`config.mk`:
```
export PLATFORM = ihp-sg13g2
export DESIGN_NAME = imem_boot_loader
export DESIGN_NICKNAME = d
export VERILOG_FILES = /design/src/rtl/imem_boot_loader_pkg.sv /design/src/rtl/imem_word_assembler.sv /design/src/rtl/imem_boot_loader.sv
export SDC_FILE = /design/constraint.sdc
export NUM_CORES = 1
export LEC_CHECK = 0
export ABC_CLOCK_PERIOD_IN_PS = 1500
export BUFFER_PORTS_ARGS = -buffer_cell sg13g2_buf_2
export CAP_MARGIN = 20
export CORE_UTILIZATION = 56
export DETAILED_ROUTE_END_ITERATION = 16
export GPL_ROUTABILITY_DRIVEN = 1
export GPL_TIMING_DRIVEN = 1
export PLACE_DENSITY = 0.81
export SYNTH_ARGS = -nofsm -noshare
export SYNTH_HDL_FRONTEND = slang
export SYNTH_SLANG_ARGS = --single-unit
```
`constraint.sdc`:
```
create_clock -name clock -period 1.5 [get_ports clock]
set_input_delay 0.15 -clock clock [delete_from_list [all_inputs] [get_ports clock]]
set_output_delay 0.15 -clock clock [all_outputs]
set_load 0.1 [all_outputs]
```
`src/rtl/imem_boot_loader_pkg.sv`:
```
// Purpose : shared constants for the instruction-memory boot loader.
// Latency : n/a (package).
// Backpressure : n/a (package).
// Contents: FSM state encodings, stream framing constants.
package imem_boot_loader_pkg;

  localparam int BYTES_PER_WORD = 4;
  localparam int WORD_W         = 8 * BYTES_PER_WORD;
  localparam int BCNT_W         = $clog2(BYTES_PER_WORD);
  localparam int LEN_W          = 16;

  typedef logic [2:0] state_t;

  localparam state_t ST_LEN_HI = 3'd0;
  localparam state_t ST_LEN_LO = 3'd1;
  localparam state_t ST_DATA   = 3'd2;
  localparam state_t ST_DONE   = 3'd3;
  localparam state_t ST_ERROR  = 3'd4;

endpackage : imem_boot_loader_pkg

```
`src/rtl/imem_word_assembler.sv`:
```
// Purpose : packs accepted bytes (MSB first) into 32-bit big-endian words.
// Latency : o_word_vld pulses the cycle after the edge accepting the 4th byte.
// Backpressure : none; the caller only strobes i_byte_vld on accepted transfers.
// Ports: clock/reset (async active-low), i_byte_vld/i_byte accepted byte,
//        o_byte_cnt position of the next byte within the word,
//        o_word_vld one-cycle word strobe, o_word assembled word.
module imem_word_assembler
  import imem_boot_loader_pkg::*;
(
  input  logic              clock,
  input  logic              reset,
  input  logic              i_byte_vld,
  input  logic [7:0]        i_byte,
  output logic [BCNT_W-1:0] o_byte_cnt,
  output logic              o_word_vld,
  output logic [WORD_W-1:0] o_word
);

  localparam logic [BCNT_W-1:0] LAST_BYTE = BCNT_W'(BYTES_PER_WORD - 1);

  logic [BCNT_W-1:0]   r_cnt;
  logic [WORD_W-9:0]   r_shift;
  logic [WORD_W-1:0]   r_word;
  logic                r_word_vld;

  always_ff @(posedge clock or negedge reset) begin
    if (!reset) begin
      r_cnt      <= '0;
      r_shift    <= '0;
      r_word     <= '0;
      r_word_vld <= 1'b0;
    end else begin
      r_word_vld <= 1'b0;
      if (i_byte_vld) begin
        if (r_cnt == LAST_BYTE) begin
          // Final byte completes the word; the shift register is refilled
          // completely by the next word's first three bytes, so no clear needed.
          r_word     <= {r_shift, i_byte};
          r_word_vld <= 1'b1;
          r_cnt      <= '0;
        end else begin
          r_shift <= {r_shift[WORD_W-17:0], i_byte};
          r_cnt   <= r_cnt + 1'b1;
        end
      end
    end
  end

  assign o_byte_cnt = r_cnt;
  assign o_word_vld = r_word_vld;
  assign o_word     = r_word;

endmodule : imem_word_assembler

```
`src/rtl/imem_boot_loader.sv`:
```
// Purpose : loads a length-prefixed byte stream into instruction memory, then enables the PC.
// Latency : mem_we the cycle after a word's last byte; enablePC one cycle after the final write.
// Backpressure : in_ready high in LEN_HI/LEN_LO/DATA, low during reset, DONE and ERROR.
// Ports: clock/reset (async active-low), in_data/in_valid/in_ready byte stream,
//        mem_we/mem_addr/mem_wdata imem write port, enablePC, load_error, words_loaded.
module imem_boot_loader
  import imem_boot_loader_pkg::*;
#(
  parameter int ADDR_W = 8
) (
  input  logic              clock,
  input  logic              reset,
  input  logic [7:0]        in_data,
  input  logic              in_valid,
  output logic              in_ready,
  output logic              mem_we,
  output logic [ADDR_W-1:0] mem_addr,
  output logic [WORD_W-1:0] mem_wdata,
  output logic              enablePC,
  output logic              load_error,
  output logic [ADDR_W:0]   words_loaded
);

  localparam int                DEPTH     = 2 ** ADDR_W;
  localparam logic [BCNT_W-1:0] LAST_BYTE = BCNT_W'(BYTES_PER_WORD - 1);

  state_t            r_state;
  state_t            w_state_nxt;
  logic [LEN_W-1:0]  r_len;
  logic [ADDR_W:0]   r_words;
  logic [ADDR_W-1:0] r_mem_addr;
  logic              r_enable_pc;

  logic              w_in_ready;
  logic              w_load_error;
  logic              w_xfer;
  logic              w_byte_acc;
  logic              w_word_done;
  logic              w_last_word;
  logic [LEN_W-1:0]  w_len_full;
  logic [BCNT_W-1:0] w_byte_cnt;
  logic              w_word_vld;
  logic [WORD_W-1:0] w_word;

  assign w_xfer      = in_valid && w_in_ready;
  assign w_byte_acc  = w_xfer && (r_state == ST_DATA);
  assign w_word_done = w_byte_acc && (w_byte_cnt == LAST_BYTE);
  // Full 16-bit header as seen on the edge accepting its low byte.
  assign w_len_full  = {r_len[LEN_W-1:8], in_data};
  assign w_last_word = (LEN_W'(r_words) + LEN_W'(1)) == r_len;

  imem_word_assembler u_asm (
    .clock      (clock),
    .reset      (reset),
    .i_byte_vld (w_byte_acc),
    .i_byte     (in_data),
    .o_byte_cnt (w_byte_cnt),
    .o_word_vld (w_word_vld),
    .o_word     (w_word)
  );

  // FSM: state register
  always_ff @(posedge clock or negedge reset) begin
    if (!reset) r_state <= ST_LEN_HI;
    else        r_state <= w_state_nxt;
  end

  // FSM: next state
  always_comb begin
    w_state_nxt = r_state;
    case (r_state)
      ST_LEN_HI: if (w_xfer) w_state_nxt = ST_LEN_LO;
      ST_LEN_LO: begin
        if (w_xfer) begin
          if (w_len_full == '0)                 w_state_nxt = ST_DONE;
          else if (w_len_full > LEN_W'(DEPTH))  w_state_nxt = ST_ERROR;
          else                                  w_state_nxt = ST_DATA;
        end
      end
      // DONE is entered on the same edge that raises the final mem_we.
      ST_DATA:   if (w_word_done && w_last_word) w_state_nxt = ST_DONE;
      ST_DONE:   w_state_nxt = ST_DONE;
      ST_ERROR:  w_state_nxt = ST_ERROR;
      default:   w_state_nxt = ST_ERROR;
    endcase
  end

  // FSM: outputs. in_ready is also gated by reset so every output reads 0 in reset.
  always_comb begin
    w_in_ready   = 1'b0;
    w_load_error = 1'b0;
    case (r_state)
      ST_LEN_HI, ST_LEN_LO, ST_DATA: w_in_ready   = reset;
      ST_ERROR:                      w_load_error = 1'b1;
      default: ;
    endcase
  end

  always_ff @(posedge clock or negedge reset) begin
    if (!reset) begin
      r_len       <= '0;
      r_words     <= '0;
      r_mem_addr  <= '0;
      r_enable_pc <= 1'b0;
    end else begin
      if (w_xfer && (r_state == ST_LEN_HI)) r_len[LEN_W-1:8] <= in_data;
      if (w_xfer && (r_state == ST_LEN_LO)) r_len[7:0]       <= in_data;
      if (w_word_done) begin
        r_mem_addr <= r_words[ADDR_W-1:0];
        r_words    <= r_words + 1'b1;
      end
      // One cycle behind DONE so the last write lands before the first fetch.
      r_enable_pc <= (r_state == ST_DONE);
    end
  end

  assign in_ready     = w_in_ready;
  assign load_error   = w_load_error;
  assign mem_we       = w_word_vld;
  assign mem_addr     = r_mem_addr;
  assign mem_wdata    = w_word;
  assign enablePC     = r_enable_pc;
  assign words_loaded = r_words;

endmodule : imem_boot_loader

```
==> results of run 1 <==
==> cell families (layout without fill, tap and decap cells) <==
group	after synthesis	after routing	share of synthesized area [%]
buffers and inverters	18	134	1.86
AO/OA/AOI/OAI	16	16	2.28
multiplexers	79	79	19.6
AND/OR/NAND/NOR	64	64	8.21
XOR/XNOR	19	19	3.77
flip-flops	96	96	64.3
==> final cells by class <==
type                       count  area [µm²]
inverter                       8        45.4
sequential                    96        4710
clock buffer                  32         501
timing repair buffer          94         885
fill                         544        3850
multi-input combinational    178        2480
==> cell usage after synthesis, drive strengths merged <==
cell and count:
a21o 3, a21oi 2, a221oi 2, and2 2, and3 3, and4 2
buf 10, dfrbpq 96, inv 8, mux2 79, nand2 15, nand2b 3
nand3 7, nand3b 3, nand4 4, nor2 8, nor2b 2, nor3 7
nor4 4, o21ai 9, or2 2, or3 2, xnor2 12, xor2 7
==> flip-flops by register name, indices dropped and copies added (netlist names) <==
register and count:
words_loaded 9, u_asm.r_shift 24, u_asm.o_byte_cnt 2, r_len 16, u_asm.o_word_vld 1, enablePC 1, mem_addr 8, r_state 3
u_asm.o_word 32
==> per-layer routing <==
layer / global-route usage, % / vias to the layer above
Metal5: 0 / -
Metal4: 0 / 0
Metal3: 10.9 / 65
Metal2: 21.5 / 1175
Metal1: - / 1322
==> worst min-delay path by stage <==
| stage | endpoint | cells past startpoint | from |
|---|---|---|---|
| floorplan | enablePC$_DFF_PN0_ | 0 | reset |
| global placement | mem_addr[5]$_DFFE_PN0P_ | 2 | mem_addr[5]$_DFFE_PN0P_ |
| detailed placement | mem_addr[5]$_DFFE_PN0P_ | 2 | mem_addr[5]$_DFFE_PN0P_ |
| CTS | u_asm.r_shift[4]$_DFFE_PN0P_ | 2 | in_data[4] |
| global route | u_asm.r_shift[4]$_DFFE_PN0P_ | 2 | in_data[4] |
| finish | u_asm.r_shift[7]$_DFFE_PN0P_ | 2 | in_data[7] |
==> per-stage QoR <==
| step | hold WS [ns] | utilization [%] | setup WS [ns] |
|---|---|---|---|
| global placement | 0.275 | 65.1 | 0.196 |
| floorplan | 0.247 | - | 0.0124 |
| detailed placement | 0.279 | 65.1 | 0.129 |
| finish | 0.0550 | 69.1 | 0.112 |
| global route | 0.0294 | 69.1 | 0.00884 |
| CTS | 0.0395 | 69.1 | 0.133 |
==> power breakdown <==
part	switching (mW)	internal (mW)	total, mW
logic	0.265	0.278	0.543
registers	0.133	3.77	3.90
clock network	0.627	0.916	1.54
total	1.02	4.96	5.99
==> flow_summary.json, run 1 <==
{
  "max_stage_delay_ns": 0.23,
  "fin_nets": 406,
  "area_growth_pct": 17.8,
  "ctsHoldBuffers": 0,
  "metal2_length_mm": 6.99,
  "synth.largest_area_cell": "dfrbpq_1",
  "dr_wl_metal3_mm": 4.92,
  "period_share_pct": 92.5,
  "cts_sinks": 96,
  "finalMaxSlewViolations": 0,
  "cp-start-kind": "flop",
  "cp_num_cells": 7,
  "synthCells": 292,
  "io_pins": 64,
  "cp_common_cell": "buf_1",
  "post_dp_cell_area_um2": 8120,
  "worstReg2RegEnd": "words_loaded[6]$_DFFE_PN0P_",
  "cp-end-kind": "flop",
  "tritoncts": "done",
  "ys_ff_latch": 96,
  "n_antenna_cell": 0,
  "setup_viol": 0,
  "cp-endpoint": "words_loaded[6]$_DFFE_PN0P_",
  "p_per_area_nw_per_um2": 695,
  "postRouteAntennaNets": 0,
  "drv_fanout": 1,
  "dr.pass1.iters": 4,
  "final_cell_area_um2": 8620,
  "total_power_mw": 5.99,
  "placed_cells": 376,
  "grt_max_degree": 17,
  "finalCriticalPeriod_ns": 1.39,
  "worstPathRequired_ns": 1.70,
  "crit_slowest_cell": "dfrbpq_1",
  "layout_common_cells": "dfrbpq_1, mux2_1, buf_2, buf_1, buf_8",
  "crit_fanout": 8,
  "reg2reg_slack_ns": 0.11,
  "fin_cells": 408,
  "hp-class": "in -> reg",
  "vdd_drop_max_mv": 4.75,
  "clockRootBuffer": "buf_4",
  "violations": "fanout limit",
  "cp-startpoint": "r_state[1]$_DFFE_PN0P_",
  "die_y_um": 149,
  "power.leakage_nw": 302,
  "grt.total_usage_pct": 7.78,
  "grt_pass1_vias": 2740,
  "chipWidth_um": 149,
  "drt_iter0_drc": 166,
  "drive_gt1_share_pct": 23.0,
  "taps": 0,
  "fmax_ghz": 0.721,
  "clock_path_buffers": 2,
  "layout_commonest_cell": "dfrbpq_1",
  "rsz0062_at_grt": "false",
  "initial_core_util_pct": 58.7,
  "dieArea_um2": 22300,
  "synth_area_leaders": "dfrbpq_1, mux2_1, xnor2_1",
  "vias_per_cell": 6.28,
  "crit-reg2reg-launch": "r_state[1]$_DFFE_PN0P_",
  "path_cells": "inv_1 > nor3_2 > nand3_1 > buf_1 > buf_1 > nor3_1 > xor2_1",
  "wl_per_cell_um": 30.1,
  "antenna_found_initial": 0,
  "dp_hpwl_mm": 9.44,
  "ys_warn_count": 1,
  "portBuffers": 63,
  "cts_inserted_buffers": 17,
  "drc": 0,
  "drt-total-wl_mm": 12.3,
  "dr.max_layer_used": "Metal4",
  "seq_area_frac_synth_pct": 64.3,
  "clk_pin_slew_ns": 0.04,
  "cts.htree.levels": 4,
  "rows": 29,
  "synth_top_area_share_pct": 64.3,
  "cts_setup_buffers": 0,
  "vias": 2562,
  "max_slew.worst_pin.slew_ns": 0.286,
  "clock_latency_ns": 0.33,
  "syn_avg_cell_area_um2": 25.1,
  "grt_pass1_wl_mm": 19.2,
  "grt_overflow": 0,
  "reg2reg_depth": 7,
  "critPathKind": "reg -> reg",
  "slew_headroom_pct": 88.6,
  "routabilityCongestion": 0.486,
  "ys_types": 28,
  "arrival_ns": 1.59,
  "cap_violations": 0,
  "run_status": "finished, violations left",
  "synth_nets": 303,
  "finClkSkew_ns": 0.00299,
  "wl_metal4_um": 366,
  "critPathBufInv": 3,
  "hold_violations": 0,
  "core-area_um2": 12500,
  "syn_area_um2": 7320,
  "critPathTopFamily": "simple AND/OR/NAND/NOR gates",
  "cts_resized": 0,
  "setup_tns_ns": 0
}
Note: power is estimated with default switching activity, not from simulation.
==> inputs of run 2 (changes only) <==
--- a/config.mk
+++ b/config.mk
@@ -5,14 +5,15 @@
 export SDC_FILE = /design/constraint.sdc
 export NUM_CORES = 1
 export LEC_CHECK = 0
-export ABC_CLOCK_PERIOD_IN_PS = 1500
+export ABC_CLOCK_PERIOD_IN_PS = 1700
 export BUFFER_PORTS_ARGS = -buffer_cell sg13g2_buf_2
 export CAP_MARGIN = 20
-export CORE_UTILIZATION = 56
+export CORE_UTILIZATION = 60
 export DETAILED_ROUTE_END_ITERATION = 16
 export GPL_ROUTABILITY_DRIVEN = 1
 export GPL_TIMING_DRIVEN = 1
-export PLACE_DENSITY = 0.81
+export PLACE_DENSITY = 0.87
+export REMOVE_ABC_BUFFERS = 1
 export SYNTH_ARGS = -nofsm -noshare
 export SYNTH_HDL_FRONTEND = slang
 export SYNTH_SLANG_ARGS = --single-unit
==> constraint.sdc (replaced) <==
create_clock -name clock -period 1.7 [get_ports clock]
set_input_delay 0.17 -clock clock [delete_from_list [all_inputs] [get_ports clock]]
set_output_delay 0.17 -clock clock [all_outputs]
set_load 0.1 [all_outputs]
==> run 2 against run 1 <==
  * The flow still finishes with violations (fanout limit)
  * Sequential power fell by 12%
  * Combinational power is 16% lower
  * Clock skew increased by 0.0010 ns
  * Core utilization is 3.4 points higher
  * Sequential cell count stayed put
  * Global-route usage is 0.11 points higher
  * Setup slack improved by 0.16 ns
  * Non-clock buffer count is 2 higher
  * First-iteration DRC count rose by 17%
  * Via count decreased by 1.8%
  * Critical path type unchanged
==> flow_summary.json, run 2 (synthesized netlist as in run 1, its figures left out) <==
{
  "whs_endpoint": "u_asm.o_word[1]$_DFFE_PN0P_",
  "drc": 0,
  "area_growth_pct": 15.4,
  "arrival_ns": 1.65,
  "worstReg2RegEnd": "u_asm.o_word[21]$_DFFE_PN0P_",
  "grt_overflow": 0,
  "dieArea_um2": 21100,
  "drt-total-wl_mm": 11.6,
  "critPathTopFamily": "buffers and inverters",
  "clk_pin_slew_ns": 0.04,
  "cts_sinks": 96,
  "core-area_um2": 11600,
  "chipWidth_um": 145,
  "antenna_found_initial": 0,
  "fin_nets": 408,
  "sequentialPowerShare_pct": 67.3,
  "drt_iter0_drc": 195,
  "cap_violations": 0,
  "p_sw_share_pct": 16.8,
  "io_pins": 64,
  "clock_latency_ns": 0.33,
  "cp-start-kind": "flop",
  "hp-class": "in -> reg",
  "tritoncts": "done",
  "internal_power_mw": 4.26,
  "power.leakage_nw": 258,
  "critPathKind": "reg -> reg",
  "grt_pass1_vias": 2809,
  "vias": 2517,
  "finalCriticalPeriod_ns": 1.43,
  "placed_cells": 378,
  "power_frac_clock_pct": 23.8,
  "postRouteAntennaNets": 0,
  "rows": 28,
  "taps": 0,
  "vdd_drop_max_mv": 4.13,
  "setup_viol": 0,
  "slew_headroom_pct": 87.3,
  "drive_gt1_share_pct": 22.3,
  "wl_per_cell_um": 29.4,
  "max_slew.worst_pin.slew_ns": 0.318,
  "layout_commonest_cell": "dfrbpq_1",
  "finClkSkew_ns": 0.00403,
  "clock_path_buffers": 2,
  "power_switching_mw": 0.861,
  "routabilityCongestion": 0.489,
  "cts.htree.levels": 4,
  "dr.pass1.iters": 4,
  "hold_violations": 0,
  "initial_core_util_pct": 62.9,
  "reg2reg_slack_ns": 0.27,
  "largest_reg_flops": 32,
  "finalMaxSlewViolations": 0,
  "hp-start": "in_data[1]",
  "total_power_mw": 5.13,
  "violations": "fanout limit",
  "path_cells": "inv_1 > nor3_2 > nand3_1 > inv_2 > buf_2 > buf_1 > mux2_1",
  "dp_hpwl_mm": 8.91,
  "grt_max_degree": 17,
  "cts_resized": 0,
  "critPathBufInv": 4,
  "period_share_pct": 84.1,
  "cp-end-kind": "flop",
  "portBuffers": 63,
  "crit_slowest_cell": "dfrbpq_1",
  "clockRootBuffer": "buf_4",
  "crit-reg2reg-launch": "r_state[1]$_DFFE_PN0P_",
  "crit_fanout": 8,
  "vias_per_cell": 6.37,
  "ctsHoldBuffers": 0,
  "p_comb_share_pct": 8.9,
  "rsz0062_at_grt": "false",
  "layout_common_cells": "dfrbpq_1, mux2_1, buf_2, buf_1, buf_8",
  "grt_pass1_wl_mm": 18.8,
  "drv_fanout": 1,
  "reg2reg_depth": 7,
  "fin_cells": 395,
  "hold_ws_ns": 0.0687,
  "cts_inserted_buffers": 17,
  "n_antenna_cell": 0,
  "holdPathStages": 2,
  "run_status": "finished, violations left",
  "fmax_ghz": 0.700,
  "grt.total_usage_pct": 7.89,
  "p_per_area_nw_per_um2": 607,
  "worstPathRequired_ns": 1.92,
  "die_y_um": 145,
  "max_stage_delay_ns": 0.22,
  "cts_setup_buffers": 0
}
## run 2: power groups by stage
stage          registers (mW)  clock network, mW  logic [mW]
5_1_grt                  3.47               1.32       0.503
3_5_place_dp             3.48                  0       0.452
2_1_floorplan            3.44                  0       0.346
6_report                 3.45               1.22       0.457
3_3_place_gp             3.47                  0       0.433
4_1_cts                  3.45               1.24       0.457
## run 2: area by class of cell
| cell class | count | area (µm²) |
|---|---|---|
| fill | 488 | 3200 |
| sequential | 96 | 4700 |
| timing repair buffer | 96 | 822 |
| clock buffer | 17 | 392 |
| inverter | 8 | 45.4 |
| multi-input combinational | 178 | 2480 |
## run 2: stage by stage
stage               setup TNS (ns)  instance area, µm²  util (%)  worst slack, ns
finish                           0                8440      72.5            0.271
global route                     0                8440      72.5            0.156
CTS                              0                8440      72.5            0.289
detailed placement               0                8050      69.2            0.249
global placement                 0                8050      69.2            0.308
floorplan                  -0.0190                7220         -          -0.0190
## run 2: per-layer routing
layer   GRT usage (%)  routed length, µm  part of all wire (%)
Metal3           12.0               5140                    44
Metal5              0                  0                     0
Metal2           20.3               6160                    53
Metal4          0.327                322                   2.8
## run 2: how the worst max path moves through the flow
stage,startpoint,depth (start not counted),to,slack [ns]
6_report,r_state[1]$_DFFE_PN0P_,7,u_asm.o_word[21]$_DFFE_PN0P_,0.27
5_1_grt,r_state[1]$_DFFE_PN0P_,7,u_asm.o_word[1]$_DFFE_PN0P_,0.16
4_1_cts,r_state[1]$_DFFE_PN0P_,7,u_asm.o_word[13]$_DFFE_PN0P_,0.29
2_1_floorplan,r_state[0]$_DFFE_PN0P_,7,r_state[0]$_DFFE_PN0P_,-0.02
3_5_place_dp,reset,6,u_asm.o_word_vld$_DFF_PN0_,0.25
3_3_place_gp,reset,6,u_asm.o_word[30]$_DFFE_PN0P_,0.31
==> inputs of run 3 (changes only) <==
--- a/config.mk
+++ b/config.mk
@@ -5,14 +5,14 @@
 export SDC_FILE = /design/constraint.sdc
 export NUM_CORES = 1
 export LEC_CHECK = 0
-export ABC_CLOCK_PERIOD_IN_PS = 1700
+export ABC_CLOCK_PERIOD_IN_PS = 1200
 export BUFFER_PORTS_ARGS = -buffer_cell sg13g2_buf_2
 export CAP_MARGIN = 20
-export CORE_UTILIZATION = 60
+export CORE_UTILIZATION = 50
 export DETAILED_ROUTE_END_ITERATION = 16
 export GPL_ROUTABILITY_DRIVEN = 1
 export GPL_TIMING_DRIVEN = 1
-export PLACE_DENSITY = 0.87
+export PLACE_DENSITY = 0.77
 export REMOVE_ABC_BUFFERS = 1
 export SYNTH_ARGS = -nofsm -noshare
 export SYNTH_HDL_FRONTEND = slang
==> constraint.sdc (replaced) <==
create_clock -name clock -period 1.2 [get_ports clock]
set_input_delay 0.12 -clock clock [delete_from_list [all_inputs] [get_ports clock]]
set_output_delay 0.12 -clock clock [all_outputs]
set_load 0.1 [all_outputs]
==> run 3 against run 2 <==
  * The flow still finishes with violations (fanout limit)
  * Clock skew up 0.0021 ns
  * Count of clock-buffer cells in the layout unchanged
  * Register-to-register slack got worse by 0.22 ns
  * Via count is 0.99% higher
  * Hold slack got worse by 0.052 ns
  * Non-clock buffer count increased by 22
  * Global-route usage shrank 1.1 points
  * Sequential share of layout area down 2.2 points
  * First-iteration DRC count shrank 54%
  * Combinational power increased by 52%
  * Cell area rose by 4.2%
  * Largest power group unchanged
==> flow_summary.json, run 3 (synthesized netlist as in run 1, its figures left out) <==
{
  "run_status": "finished, violations left",
  "violations": "fanout limit",
  "p_per_area_nw_per_um2": 834,
  "routabilityCongestion": 0.493,
  "reg2reg_depth": 6,
  "hold_violations": 0,
  "rows": 31,
  "grt_pass1_wl_mm": 18.6,
  "clock_latency_ns": 0.34,
  "cp-end-kind": "flop",
  "largest_reg_flops": 32,
  "grt_overflow": 0,
  "vias_per_cell": 6.10,
  "grt_pass1_vias": 2774,
  "cap_violations": 0,
  "dieArea_um2": 24300,
  "drc": 0,
  "grt.total_usage_pct": 6.80,
  "cts_inserted_buffers": 17,
  "cts_sinks": 96,
  "reg2reg_slack_ns": 0.05,
  "power.leakage_nw": 400,
  "fin_nets": 430,
  "drt_iter0_drc": 89,
  "io_pins": 64,
  "antenna_found_initial": 0,
  "grt_max_degree": 17,
  "initial_core_util_pct": 51.8,
  "clk_pin_slew_ns": 0.04,
  "dr.pass1.iters": 4,
  "die_y_um": 156,
  "max_slew.worst_pin.slew_ns": 0.271,
  "n_antenna_cell": 0,
  "critPathKind": "reg -> reg",
  "rsz0062_at_grt": "true",
  "clockRootBuffer": "buf_4",
  "area_growth_pct": 20.2,
  "slew_headroom_pct": 89.2,
  "layout_common_cells": "dfrbpq_1, mux2_1, buf_2, buf_1, buf_8",
  "setup_viol": 0,
  "crit_fanout": 4,
  "taps": 0,
  "finalCriticalPeriod_ns": 1.15,
  "arrival_ns": 1.37,
  "layout_commonest_cell": "dfrbpq_1",
  "cp-start-kind": "flop",
  "hp-class": "in -> reg",
  "setup_tns_ns": 0,
  "portBuffers": 63,
  "drv_fanout": 1,
  "vdd_drop_max_mv": 9.96,
  "whs_endpoint": "r_len[8]$_DFFE_PN0P_",
  "clock_path_buffers": 2,
  "holdPathStages": 2,
  "hp-start": "in_data[0]",
  "crit-reg2reg-launch": "words_loaded[3]$_DFFE_PN0P_",
  "tritoncts": "done",
  "postRouteAntennaNets": 0,
  "finalWorstSetupSlack_ns": 0.0504,
  "chipWidth_um": 156,
  "worstReg2RegEnd": "r_state[0]$_DFFE_PN0P_",
  "place_ws_ns": -0.00755,
  "dp_hpwl_mm": 8.72,
  "wl_per_cell_um": 27.9,
  "finalMaxSlewViolations": 0,
  "fmax_ghz": 0.870,
  "vias": 2542,
  "core-area_um2": 14100,
  "drive_gt1_share_pct": 24.7,
  "worstPathRequired_ns": 1.42,
  "finClkSkew_ns": 0.00615,
  "drt-total-wl_mm": 11.6,
  "period_share_pct": 95.8,
  "cts.htree.levels": 4
}
## run 3: what timing repair did
action	4_1_cts	5_1_grt
gates resized for setup	1	14
endpoints found under the hold margin	1	4
pin swaps	1	7
endpoints found under the setup margin	1	21
setup buffers	1	1
hold buffers	1	3
## run 3: worst max-delay path by stage
stage	from	to	slack (ns)	cells past startpoint
final	words_loaded[3]$_DFFE_PN0P_	r_state[0]$_DFFE_PN0P_	0.05	6
after global routing	words_loaded[1]$_DFFE_PN0P_	r_state[0]$_DFFE_PN0P_	-0.04	7
after CTS	words_loaded[0]$_DFFE_PN0P_	r_state[0]$_DFFE_PN0P_	0.007	6
after global placement	words_loaded[0]$_DFFE_PN0P_	r_state[0]$_DFFE_PN0P_	-0.0006	6
after detailed placement	words_loaded[0]$_DFFE_PN0P_	r_state[0]$_DFFE_PN0P_	-0.008	6
after floorplan	r_state[0]$_DFFE_PN0P_	r_state[0]$_DFFE_PN0P_	-0.52	7
## run 3: final cells by class
cell class	count	area, µm²
multi-input combinational	178	2480
timing repair buffer	118	1170
clock buffer	17	392
inverter	8	45.4
sequential	96	4710
fill	658	5320
## run 3: where the power goes
group	switching, mW	total [mW]	internal (mW)
logic	0.331	0.694	0.363
registers	0.185	4.90	4.72
clock network	0.731	1.74	1.01
total	1.25	7.33	6.09
## run 3: per-layer routing
layer,GRT usage [%],wire length (µm)
Metal2,16.2,6060
Metal4,0.0940,166
Metal3,11.4,5420
Metal5,0,0
## run 3: critical path, cell delays in order, from the launching register on
cell and delay (ns):
dfrbpq_1 0.21, nand4_1 0.20, buf_2 0.15, nor4_1 0.16, a21oi_1 0.06, a221oi_1 0.13
a21o_1 0.13
## run 3: metrics by stage
step / power [mW] / utilization (%) / hold WS (ns) / instance area, µm² / std cells
finish: 7.33 / 62.3 / 0.0172 / 8800 / 417
global route: 7.57 / 62.3 / 0.00293 / 8800 / 417
CTS: 7.36 / 61.6 / 0.000704 / 8700 / 413
detailed placement: 5.62 / 58.7 / 0.276 / 8280 / 394
global placement: 5.58 / 58.7 / 0.273 / 8280 / 394
floorplan: 5.36 / - / 0.217 / 7220 / 282
